### config.mk
export PLATFORM = asap7
export DESIGN_NAME = demux_cond_l1
export DESIGN_NICKNAME = d
export VERILOG_FILES = /design/src/rtl/demux_cond_l1.sv
export SDC_FILE = /design/constraint.sdc
export NUM_CORES = 1
export LEC_CHECK = 0
export ABC_AREA = 1
export BUFFER_PORTS_ARGS = -buffer_cell BUFx2_ASAP7_75t_R
export CORE_MARGIN = 1.2
export CORE_UTILIZATION = 60
export CORNER = BC
export DETAILED_ROUTE_END_ITERATION = 12
export PLACE_DENSITY_LB_ADDON = 0.08
export SKIP_CTS_REPAIR_TIMING = 1
export SYNTH_ARGS = -nofsm -noshare
export SYNTH_HDL_FRONTEND = slang
export SYNTH_SLANG_ARGS = --single-unit
### constraint.sdc
# times in ps, capacitances in fF
create_clock -name clk_2f -period 300 [get_ports clk_2f]
set_input_delay 30 -clock clk_2f [delete_from_list [all_inputs] [get_ports clk_2f]]
set_output_delay 30 -clock clk_2f [all_outputs]
set_load 1 [all_outputs]
### src/rtl/demux_cond_l1.sv
// Two-lane pairing demux: each input lane gathers two consecutive valid words
// and presents them together, one cycle later, on its own pair of output lanes.

module demux_cond_lane #(
  parameter int WIDTH = 8
) (
  input  logic             clk,
  input  logic             rst_n,
  input  logic             valid,
  input  logic [WIDTH-1:0] data,
  output logic             pend,
  output logic             validout,
  output logic [WIDTH-1:0] data_lo,
  output logic [WIDTH-1:0] data_hi
);

  typedef enum logic {
    EVEN = 1'b0,
    ODD  = 1'b1
  } phase_t;

  phase_t           phase_q, phase_d;
  logic [WIDTH-1:0] hold_q, hold_d;
  logic             pair_done;
  logic             validout_q;
  logic [WIDTH-1:0] lo_q, hi_q;

  always_comb begin
    phase_d   = phase_q;
    hold_d    = hold_q;
    pair_done = 1'b0;
    if (valid) begin
      case (phase_q)
        EVEN: begin
          hold_d  = data;
          phase_d = ODD;
        end
        ODD: begin
          pair_done = 1'b1;
          phase_d   = EVEN;
        end
        default: phase_d = EVEN;
      endcase
    end
  end

  always_ff @(posedge clk or negedge rst_n) begin
    if (!rst_n) begin
      phase_q    <= EVEN;
      hold_q     <= '0;
      validout_q <= 1'b0;
      lo_q       <= '0;
      hi_q       <= '0;
    end else begin
      phase_q    <= phase_d;
      hold_q     <= hold_d;
      validout_q <= pair_done;
      // Output words only change on a completed pair; otherwise they hold.
      if (pair_done) begin
        lo_q <= hold_q;
        hi_q <= data;
      end
    end
  end

  // The phase bit is the lane's whole FSM state and doubles as its debug view.
  assign pend     = (phase_q == ODD);
  assign validout = validout_q;
  assign data_lo  = lo_q;
  assign data_hi  = hi_q;

endmodule

// Handshake: valid-only push. A word is taken on every rising edge with
// validk=1; there is no ready, so the block never stalls its source.
module demux_cond_l1 #(
  parameter int WIDTH = 8
) (
  input  logic             clk_2f,
  input  logic             reset_L,
  input  logic             valid0,
  input  logic             valid1,
  input  logic [WIDTH-1:0] data_in0,
  input  logic [WIDTH-1:0] data_in1,
  output logic             validout0,
  output logic             validout1,
  output logic             validout2,
  output logic             validout3,
  output logic [WIDTH-1:0] dataout0,
  output logic [WIDTH-1:0] dataout1,
  output logic [WIDTH-1:0] dataout2,
  output logic [WIDTH-1:0] dataout3,
  output logic             pend0,
  output logic             pend1
);

  logic lane0_valid, lane1_valid;

  demux_cond_lane #(.WIDTH(WIDTH)) u_lane0 (
    .clk      (clk_2f),
    .rst_n    (reset_L),
    .valid    (valid0),
    .data     (data_in0),
    .pend     (pend0),
    .validout (lane0_valid),
    .data_lo  (dataout0),
    .data_hi  (dataout1)
  );

  demux_cond_lane #(.WIDTH(WIDTH)) u_lane1 (
    .clk      (clk_2f),
    .rst_n    (reset_L),
    .valid    (valid1),
    .data     (data_in1),
    .pend     (pend1),
    .validout (lane1_valid),
    .data_lo  (dataout2),
    .data_hi  (dataout3)
  );

  assign validout0 = lane0_valid;
  assign validout1 = lane0_valid;
  assign validout2 = lane1_valid;
  assign validout3 = lane1_valid;

endmodule

# --- Word level (Yosys, flattened, before mapping) ---
# Index checks and enable logic that the tools add are counted.
totals:
  register_bits: 52
  elab_cells: 20
op_classes:
  mux: 6
  bitwise: 2
  n_reduce_logical: 2
ops:
  columns: ["op", "n"]
  rows:
  - ["1-bit 2-to-1 mux", 4]
  - ["1-bit case mux with 2 select lines", 2]
  - ["2-bit AND reduction", 2]
  - ["1-bit NOT", 2]

# --- Longest topological paths before layout ---
# Gate-level depths: netlist of the first run.
depth:
  depth_word: 2
  depth_mapped: 5

# --- Hierarchy ---
# Synthesis of the first run repeated with hierarchy kept, for this count alone.
hier_totals:
  cells_unflattened: 294
  hier_area_um2: 45.665
by_module_without_submodules:
  columns: ["mod", "n_inst", "cells_each", "area_each_um2"]
  rows:
  - ["demux_cond_lane", 2, 146, 22.759]
  - ["demux_cond_l1", 1, 2, 0.146]

# --- Worst setup path before layout of the first run ---
# No wires, ideal clock.
synth_path:
  kind: "reg2reg"
  from: "register u_lane0.phase_q (netlist: u_lane0.pend)"
  to: "register u_lane0.hi_q[0] (netlist: u_lane0.data_hi[0])"
  setup_time_ps: 14.9
  arrival_time_ps: 108.4
  required_time_ps: 285.1
  path_slack_ps: 176.7
  stages_incl_launch_ff: 5
  period_less_slack_ps: 123.3
  cell_sequence: "DFFASRHQNx1 > BUFx12f > BUFx3 > OAI21x1 > NAND2x2"
synth_between:
  elab_chain_cells: 2
synth_rtl:
  columns: ["item", "line", "text"]
  rows:
  - ["start: declaration", "22", "phase_t phase_q, phase_d;"]
  - ["start signal: assignment", "55", "phase_q <= phase_d;"]
  - ["1-bit 2-to-1 mux", "33", "case (phase_q)"]
  - ["1-bit 2-to-1 mux", "32", "if (valid) begin"]
  - ["end signal: assignment", "61", "hi_q <= data;"]
  - ["end: declaration", "26", "logic [WIDTH-1:0] lo_q, hi_q;"]
# Every way passes these cells.
# A chain may end at the register's enable or synchronous reset.

# --- Final worst setup path of the first run ---
layout_path:
  from: "register u_lane1.phase_q (netlist: u_lane1.pend)"
  to: "output port pend1"
layout_rtl:
  columns: ["item", "line", "text"]
  rows:
  - ["start: declaration", "22", null]
  - ["start signal: assignment", "55", null]
  - ["end: declaration", "94", "output logic pend1"]
# No word-level cell between the ends.

==> metrics.csv, run 1 <==
metric;value;unit
status;finished clean;
post-route setup slack;120;ps
vias per inst;5.67;
WL M3;371;µm
Initial Util;0.631;
RR Startpoint;u_lane1.pend$_DFFE_PN0P_;
die height;11.1;µm
clk slew on worst S/H paths;34;ps
n_diodes;0;
CTS tree;done;
Pre-antenna DRT Iters;2;
unrepaired setup endpoints after global routing;false;
drt first-iter violations;49;
Area Growth Syn to Fin;12.9;%
hold path endpoint;u_lane1.hold_q[0]$_DFFE_PN0P_;
Rel. slew slack;0.461;
gpl congestion;0.521;
cell area power density;25300;nW/µm²
Max VDD drop;0.00639;V
vias in the first global route;2487;
Placement Setup Slack;129;ps
worst r2r path cells;3;
Final Critical Period;180;ps
WP data arrival;150;ps
worst setup path category;reg2out;
first-pass GRT wire length;1120;µm
core area;72.3;µm²
CTS root buf;BUFx2;
skew final;3.35;ps
Routed WL;666;µm
total CTS buffers;5;
DRC;0;
setup tns final;0;ps
Post-synth top cells;66 x INVx1, 52 x DFFASRHQNx1, 48 x NAND3x1, 32 x OAI21x1, 30 x NAND2x1;
clock sink total;52;
DR vias;2576;
post-layout util;0.713;
CP Launch Type;flop;
Hold Path Depth;3;
leading area contributor after synthesis;DFFASRHQNx1;
Max-Cap Viols;0;
Reg2Reg Capture Point;u_lane1.data_lo[3]$_DFFE_PN0P_;
Final Hold Vio Count;0;
Post-DP HPWL;489;µm
Nets;411;
WL/cell;1.47;µm
ys async rst share;1.00;
Buffers on Ports;57;
f_max;5.55;GHz
Chip Width;11.1;µm
routed wl M4;41;µm
worst reg-to-reg setup slack;126;ps
Clock Path Buffers;2;
Post-synth top flop;DFFASRHQNx1;
Yosys reg bits;52;
largest net degree at the start of global routing;53;
antenna viol nets, final;0;
Post-Syn Instances;293;
overall die area;124;µm²
Yosys warnings;1;
Filler Cells Inserted;408;
row count;31;
Syn Area/Cell;0.156;µm²
H-tree Lvls;2;
Setup crit start;u_lane1.pend$_DFFE_PN0P_;
# IOs;58;
Yosys top cell area share;0.432;
worst skew pair latency;41;ps
part of the Yosys area used for sequential elements;0.432;
ratio of cells with drive above 1 in the final layout;0.240;
leakage;0.0227;µW
worst min-delay path category;in2reg;
Cell Area, Synth;45.6;µm²
number of library cell types mapped by synthesis;16;
endpoints failing setup;0;
crit path max fanout;17;
top-count cell post-synth;INVx1;
element type at the critical path end;output port;
Max Slew Vio Count;0;
Worst Path Required;270;ps
grt total ovfl;0;
M2 wire length;220;µm
hold_sp;data_in1[0];
Synth area leaders;DFFASRHQNx1 43%, NAND3x1 17%, OAI21x1 8.2%, INVx1 6.3%, NAND2x1 5.8%;
GRT Total Usage;0.0687;
Tightest Pin Transition;172;ps
period utilization;0.601;
## logic make-up after synthesis
| logic type | count (synthesis) | synth area share |
|---|---|---|
| compound gates | 48 | 0.123 |
| xor+xnor | 2 | 0.00703 |
| buf+inv | 92 | 0.150 |
| flops | 52 | 0.432 |
| other cells | 1 | 0.000959 |
| simple gates | 98 | 0.288 |
## worst max-delay path by stage
| stage | to | slack, ps | cells after the start |
|---|---|---|---|
| 2_1_floorplan | u_lane0.data_hi[0]$_DFFE_PN0P_ | 177 | 4 |
| 3_3_place_gp | u_lane1.hold_q[3]$_DFFE_PN0P_ | 130 | 5 |
| 3_5_place_dp | u_lane1.hold_q[5]$_DFFE_PN0P_ | 129 | 5 |
| 4_1_cts | pend0 | 118 | 2 |
| 5_1_grt | pend1 | 114 | 2 |
| 6_report | pend1 | 120 | 2 |
## layout make-up
| cell class | count | area [µm²] | area share |
|---|---|---|---|
| multi-input cells | 148 | 19.0 | 0.370 |
| flip-flops and latches | 52 | 19.7 | 0.383 |
| inverters | 70 | 3.41 | 0.0662 |
| tie cells | 52 | 2.27 | 0.0441 |
| repair buffers | 62 | 4.59 | 0.0891 |
| clock buffers | 8 | 0.685 | 0.0133 |
| well taps | 62 | 1.81 | 0.0351 |
## metal layers
metal  GRT usage  part of all wire  up-vias
M7             0                 0        -
M6             0                 0        0
M5        0.0252             0.048        0
M4        0.0195             0.062       38
M3         0.151              0.56      101
M2         0.137              0.33     1412
M1             -                 -     1025
## worst max-delay path, stage by stage, from the launching register on
cell,delay [ps]
DFFASRHQNx1,63
INVx8,21
BUFx2,20
## through the flow
| stage | std cells | hold WS, ps | total power [µW] | instance area [µm²] |
|---|---|---|---|---|
| CTS | 454 | 3.76 | 1310 | 51.5 |
| floorplan | 344 | 13.1 | 1130 | 47.9 |
| finish | 454 | 4.12 | 1300 | 51.5 |
| global placement | 446 | 45.0 | 1190 | 50.8 |
| global route | 454 | 2.24 | 1360 | 51.5 |
| detailed placement | 446 | 45.2 | 1190 | 50.8 |
## power by group
part	switching, µW	leakage, µW	internal, µW
clock network	78.5	0.000457	46.2
registers	66.3	0.00592	429
logic	437	0.0163	245
total	582	0.0227	720
## sequential cells by signal, indices dropped and copies added (netlist names), 8 cells and up
name / flops
u_lane0.data_hi: 8
u_lane0.data_lo: 8
u_lane0.hold_q: 8
u_lane1.data_hi: 8
u_lane1.data_lo: 8
u_lane1.hold_q: 8
## cells in the final DEF, fill, tap and decap left out
| master | synthesis | final |
|---|---|---|
| BUFx3 | 2 | 5 |
| NAND3x1 | 48 | 48 |
| NAND2x1 | 30 | 30 |
| OAI21x1 | 32 | 32 |
| INVx1 | 66 | 66 |
| DFFASRHQNx1 | 52 | 52 |
| XNOR2x2 | 2 | 2 |
| AOI21x1 | 16 | 16 |
| BUFx8 | 0 | 1 |
| INVx8 | 2 | 2 |
| NOR2x1 | 2 | 2 |
| TIEHIx1 | 1 | 52 |
| INVx6 | 2 | 2 |
| BUFx2 | 2 | 64 |
| NAND2x2 | 18 | 18 |
Power figures use the tool's default switching activity.
==> run 2, diff against run 1 <==
Settings changed: ABC_AREA 1 to 0, CORE_UTILIZATION 60 to 49.
Clock period 300 ps to 160 ps, I/O delays scaled along.
==> run 2 against run 1 <==
Against the previous run: register-to-register slack worse by 120 ps; synthesized cell count is 30% lower; critical path depth rose by 1; setup slack worse by 120 ps; sequential cell count unchanged; worst hold slack worse by 0.35 ps; clock skew increased by 1.6 ps; sequential power grew 98%; non-clock buffer count up 52; combinational power is 51% higher; count of clock-buffer cells in the layout shrank 1.
==> metrics.csv, run 2 <==
metric;value;unit;change
status;finished clean;;
Synth area leaders;DFFASRHQNx1 59%, AND3x1 7.6%, OA21x2 5.8%, AOI21x1 5.6%, INVx1 4.7%;;
DRC;0;;unchanged
Max VDD drop;0.00862;V;+35%
Pre-antenna DRT Iters;2;;unchanged
ys async rst share;1.00;;unchanged
vias per inst;5.62;;-0.95%
Filler Cells Inserted;349;;-14%
fin area;45.3;µm²;-12%
WHS;3.77;ps;-0.351 ps
DR vias;2383;;-7.5%
# IOs;58;;unchanged
GRT Total Usage;0.0666;;-0.00204
CTS root buf;BUFx2;;
Yosys top cell area share;0.592;;+0.160
number of library cell types mapped by synthesis;16;;unchanged
clock sink total;52;;unchanged
GR Util M4;0.0326;;+0.0131
worst reg-to-reg setup slack;5;ps;-121 ps
row count;29;;-6.5%
Post-Syn Instances;205;;-30%
Final Critical Period;157;ps;
endpoints failing setup;0;;unchanged
M2 Usage GRT;0.165;;+0.0275
skew final;4.95;ps;+1.61 ps
Tightest Pin Transition;66.2;ps;-106 ps
element type at the critical path end;output port;;
Nets;385;;-6.3%
worst r2r path cells;4;;+1
Reg2Reg Capture Point;u_lane1.data_hi[0]$_DFFE_PN0P_;;
vias in the first global route;2040;;-18%
Yosys warnings;1;;unchanged
Max Slew Vio Count;0;;unchanged
n_diodes;0;;unchanged
Cell Area, Synth;33.3;µm²;-27%
Routed WL;639;µm;-4.1%
M2 wire length;249;µm;+13%
cell area power density;49600;nW/µm²;+96%
part of the Yosys area used for sequential elements;0.592;;+0.160
WL/cell;1.51;µm;+2.7%
Post-synth top flop;DFFASRHQNx1;;
GR peak layer;M2;;
gpl congestion;0.521;;unchanged
Syn Area/Cell;0.163;µm²;+4.4%
Max-Cap Viols;0;;unchanged
Post-DP Area;40.5;µm²;-20%
worst skew pair latency;42;ps;+2 ps
largest net degree at the start of global routing;22;;-58%
period utilization;0.981;;
Final Hold Vio Count;0;;unchanged
antenna viol nets, final;0;;unchanged
leakage;0.0212;µW;-6.7%
WP data arrival;141;ps;-9 ps
Post-synth top cells;52 x DFFASRHQNx1, 36 x INVx1, 29 x AND3x1, 19 x OA21x2, 16 x AOI21x1;;
Clock Path Buffers;2;;unchanged
Post-DP HPWL;431;µm;-12%
most common cell after layout, fill and taps aside;BUFx2;;
setup tns final;0;ps;unchanged
GRT M3 Usage;0.105;;-0.0468
commonest non-fill, non-tap cells in the layout;97 x BUFx2, 52 x DFFASRHQNx1, 52 x TIEHIx1;;
grt total ovfl;0;;unchanged
worst min-delay path category;in2async;;
Initial Util;0.522;;-0.109
Chip Width;10.6;µm;-4.3%
drt first-iter violations;68;;+39%
Yosys reg bits;52;;unchanged
Rel. slew slack;0.793;;+0.332
Buffers on Ports;57;;unchanged
crit path max fanout;5;;-12
total CTS buffers;5;;unchanged
WL M3;284;µm;-23%
first-pass GRT wire length;965;µm;-14%
f_max;6.37;GHz;
CP Launch Type;flop;;
routed wl M4;77;µm;+88%
top-count cell post-synth;DFFASRHQNx1;;
Area Growth Syn to Fin;36.0;%;
RR Startpoint;u_lane1.pend$_DFFE_PN0P_;;
leading area contributor after synthesis;DFFASRHQNx1;;
clk slew on worst S/H paths;34;ps;about the same
unrepaired setup endpoints after global routing;true;;
die height;10.6;µm;-4.3%
overall die area;113;µm²;-8.3%
H-tree Lvls;2;;unchanged
ratio of cells with drive above 1 in the final layout;0.415;;+0.176
core area;63.8;µm²;-12%
post-layout util;0.710;;-0.00298
CTS tree;done;;
Worst Path Required;144;ps;-126 ps
worst setup path category;reg2out;;
==> run 2: cell count changes after synthesis, moves of 10 or more <==
cell     delta
AO21x1     +15
OA21x2     +19
NAND2x2    -12
NAND3x1    -48
NAND2x1    -16
AND3x1     +29
INVx1      -30
BUFx6f     -10
OAI21x1    -32
==> run 2: layout make-up <==
class / count / area, µm² / area share
timing repair buffer: 114 / 9.00 / 0.199
inverter: 38 / 1.75 / 0.0386
tap: 58 / 1.69 / 0.0373
clock inverter: 1 / 0.0875 / 0.00193
multi-input combinational: 102 / 10.2 / 0.225
tie: 52 / 2.27 / 0.0502
sequential: 52 / 19.7 / 0.435
clock buffer: 7 / 0.612 / 0.0135
==> run 2: worst max-delay path: stages (launching register included) <==
cell and delay (ps):
DFFASRHQNx1 58, INVx4 13, BUFx12f 14, BUFx6f 11
==> run 2: cell families (layout without fill, tap and decap cells) <==
kind of cell | Yosys count | after routing | synth area share
xor+xnor | 2 | 2 | 0.00963
compound gates | 51 | 51 | 0.157
simple gates | 49 | 49 | 0.139
buf+inv | 50 | 160 | 0.102
flops | 52 | 52 | 0.592
other cells | 1 | 52 | 0.00131
==> run 2: metal layers <==
layer  vias to the layer above  share of wire
M7                           -              0
M6                           0              0
M5                           0          0.042
M4                          35           0.12
M3                         169           0.44
M2                        1268           0.39
M1                         911              -
==> run 2: where the power goes <==
group,leakage [µW],total [µW],switching [µW],internal [µW]
clock,0.000478,237,153,83.3
sequential,0.00629,982,150,832
combinational,0.0144,1030,453,573
total,0.0212,2240,757,1490
==> run 2: worst max-delay path by stage <==
| stage | startpoint | to | slack (ps) | cells after the start |
|---|---|---|---|---|
| final | u_lane1.pend$_DFFE_PN0P_ | pend1 | 3 | 3 |
| after global routing | u_lane1.pend$_DFFE_PN0P_ | pend1 | -3 | 3 |
| after CTS | u_lane0.pend$_DFFE_PN0P_ | pend0 | -16 | 3 |
| after detailed placement | u_lane0.pend$_DFFE_PN0P_ | u_lane0.data_hi[6]$_DFFE_PN0P_ | 14 | 3 |
| after global placement | u_lane0.pend$_DFFE_PN0P_ | u_lane0.data_hi[6]$_DFFE_PN0P_ | 16 | 3 |
| after floorplan | u_lane0.pend$_DFFE_PN0P_ | u_lane0.data_hi[6]$_DFFE_PN0P_ | 21 | 4 |
==> run 2: through the flow <==
stage | setup slack, ps | total power [µW] | std cells
finish | 3.07 | 2240 | 424
global route | -3.03 | 2330 | 424
CTS | -16.2 | 2100 | 373
detailed placement | 13.8 | 1870 | 365
global placement | 15.6 | 1860 | 365
floorplan | 21.3 | 1650 | 256
==> run 3, diff against run 2 <==
Settings changed: CELL_PAD_IN_SITES_DETAIL_PLACEMENT set to 1, CELL_PAD_IN_SITES_GLOBAL_PLACEMENT set to 1, CORE_UTILIZATION 49 to 41, CTS_BUF_LIST set to BUFx4_ASAP7_75t_R BUFx8_ASAP7_75t_R.
==> run 3 against run 2 <==
Against the previous run: the flow now finishes with violations (setup timing); register-to-register slack about the same; cell area shrank 0.19%; count of clock-buffer cells in the layout shrank 1; clock power rose by 11%; critical path type unchanged; largest cell class unchanged; largest power group unchanged.
==> metrics.csv, run 3 (synthesis gave the netlist of run 2 again) <==
metric;value;unit;change
post-route insts no fill;426;;+0.47%
clock sink total;52;;unchanged
sequential share of power;0.440;;+0.003
post-route setup slack;-2.31;ps;-5.38 ps
most common cell after layout, fill and taps aside;BUFx2;;
period utilization;1.01;;+0.0336
Pre-antenna DRT Iters;3;;+1
Worst Path Required;144;ps;about the same
Post-Place Cells;371;;+1.6%
WP data arrival;146;ps;+5 ps
M2 wire length;279;µm;+12%
combinational share of power;0.443;;-0.014
first-pass GRT wire length;1040;µm;+7.8%
CTS tree;done;;
# IOs;58;;unchanged
vias per inst;5.55;;-1.3%
GRT Total Usage;0.0600;;-0.00665
WL M3;310;µm;+9.2%
core area;77.4;µm²;+21%
f_max;6.16;GHz;-3.3%
WHS;0.990;ps;-2.78 ps
largest net degree at the start of global routing;30;;+36%
leakage;0.0210;µW;-0.77%
DR vias;2363;;-0.84%
endpoints failing setup;1;;+1
worst setup path category;reg2out;;
ratio of cells with drive above 1 in the final layout;0.409;;-0.00646
vias in the first global route;2076;;+1.8%
Tightest Pin Transition;66.4;ps;+0.156 ps
Post-DP HPWL;467;µm;+8.2%
status;finished with violations;;
H-tree Lvls;2;;unchanged
clock power share;0.117;;+0.012
unrepaired setup endpoints after global routing;true;;
Chip Width;11.4;µm;+7.2%
overall die area;130;µm²;+15%
Filler Cells Inserted;570;;+63%
skew final;2.91;ps;-2.04 ps
Power Total;2230;µW;-0.47%
DRC;0;;unchanged
Clock Path Buffers;2;;unchanged
Routed WL;675;µm;+5.6%
commonest non-fill, non-tap cells in the layout;92 x BUFx2, 52 x DFFASRHQNx1, 52 x TIEHIx1;;
element type at the critical path end;output port;;
crit path max fanout;6;;+1
Final Hold Vio Count;0;;unchanged
setup tns final;-2.31;ps;-2.31 ps
Initial Util;0.430;;-0.0916
Multi-input gate area;10.2;µm²;unchanged
worst skew pair latency;44;ps;+2 ps
row count;32;;+10%
clk slew on worst S/H paths;21;ps;-13 ps
Max Slew Vio Count;0;;unchanged
grt total ovfl;0;;unchanged
worst reg-to-reg setup slack;3;ps;about the same
Sw Share;0.336;;-0.00102
total CTS buffers;5;;unchanged
Nets;381;;-1.0%
antenna viol nets, final;0;;unchanged
WL/cell;1.58;µm;+5.1%
cell area power density;49400;nW/µm²;-0.28%
Final Critical Period;162;ps;+5.38 ps
drt first-iter violations;84;;+24%
Max-Cap Viols;0;;unchanged
gpl congestion;0.531;;+2.0%
CP Launch Type;flop;;
Placement Setup Slack;12.4;ps;-1.44 ps
Reg area;19.7;µm²;unchanged
routed wl M4;53;µm;-31%
Area Growth Syn to Fin;35.7;%;
worst min-delay path category;in2reg;;
Buffers on Ports;57;;unchanged
Max VDD drop;0.0115;V;+33%
Rel. slew slack;0.793;;about the same
cell-internal power;1480;µW;-0.32%
CTS root buf;BUFx4;;
n_diodes;0;;unchanged
die height;11.4;µm;+7.2%
switching power;751;µW;-0.77%
failing checks;setup timing;;
## run 3: changes by cell type in the layout (fill, tap and decap cells not counted)
cell / change
BUFx2: -5
BUFx3: -5
BUFx4: +5
INVx2: +2
INVx4: -1
## run 3: cell type report
class | instances | share of cell area
flip-flops and latches | 52 | 0.436
multi-input cells | 102 | 0.225
repair buffers | 110 | 0.191
tie cells | 52 | 0.0503
well taps | 64 | 0.0413
inverters | 38 | 0.0387
clock buffers | 6 | 0.0152
clock inverters | 2 | 0.00258
## run 3: per-layer routing
layer	up-vias	share of wire	track usage
M1	903	-	-
M2	1311	0.41	0.152
M3	117	0.46	0.0996
M4	32	0.079	0.0233
M5	0	0.047	0.0232
M6	0	0	0
M7	-	0	0
## run 3: final timing paths
check | startpoint | to | cells past startpoint
min reg2reg | u_lane1.data_lo[0]$_DFFE_PN0P_ | u_lane1.data_lo[0]$_DFFE_PN0P_ | 1
max | u_lane0.pend$_DFFE_PN0P_ | pend0 | 3
min | valid0 | u_lane0.pend$_DFFE_PN0P_ | 2
max reg2reg | u_lane0.pend$_DFFE_PN0P_ | u_lane0.data_hi[6]$_DFFE_PN0P_ | 4
min in group asynchronous | reset_L | u_lane0.data_hi[2]$_DFFE_PN0P_ | 5
max in group asynchronous | reset_L | u_lane1.data_hi[7]$_DFFE_PN0P_ | 6
## run 3: power groups by stage
stage / Clock (µW) / Sequential, µW / Combinational, µW
floorplan: 0 / 988 / 660
global placement: 0 / 1010 / 855
detailed placement: 0 / 1010 / 865
CTS: 264 / 991 / 869
global route: 280 / 998 / 1050
finish: 262 / 982 / 990
## run 3: per-stage QoR
step	cell area [µm²]	utilization
detailed placement	40.6	0.524
floorplan	35.5	-
global route	45.2	0.584
finish	45.2	0.584
CTS	41.4	0.534
global placement	40.6	0.524
## run 3: worst max-delay path, cell delays in order, from the launching register on
cell and delay, ps:
DFFASRHQNx1 60, INVx4 16, BUFx12f 15, BUFx6f 11
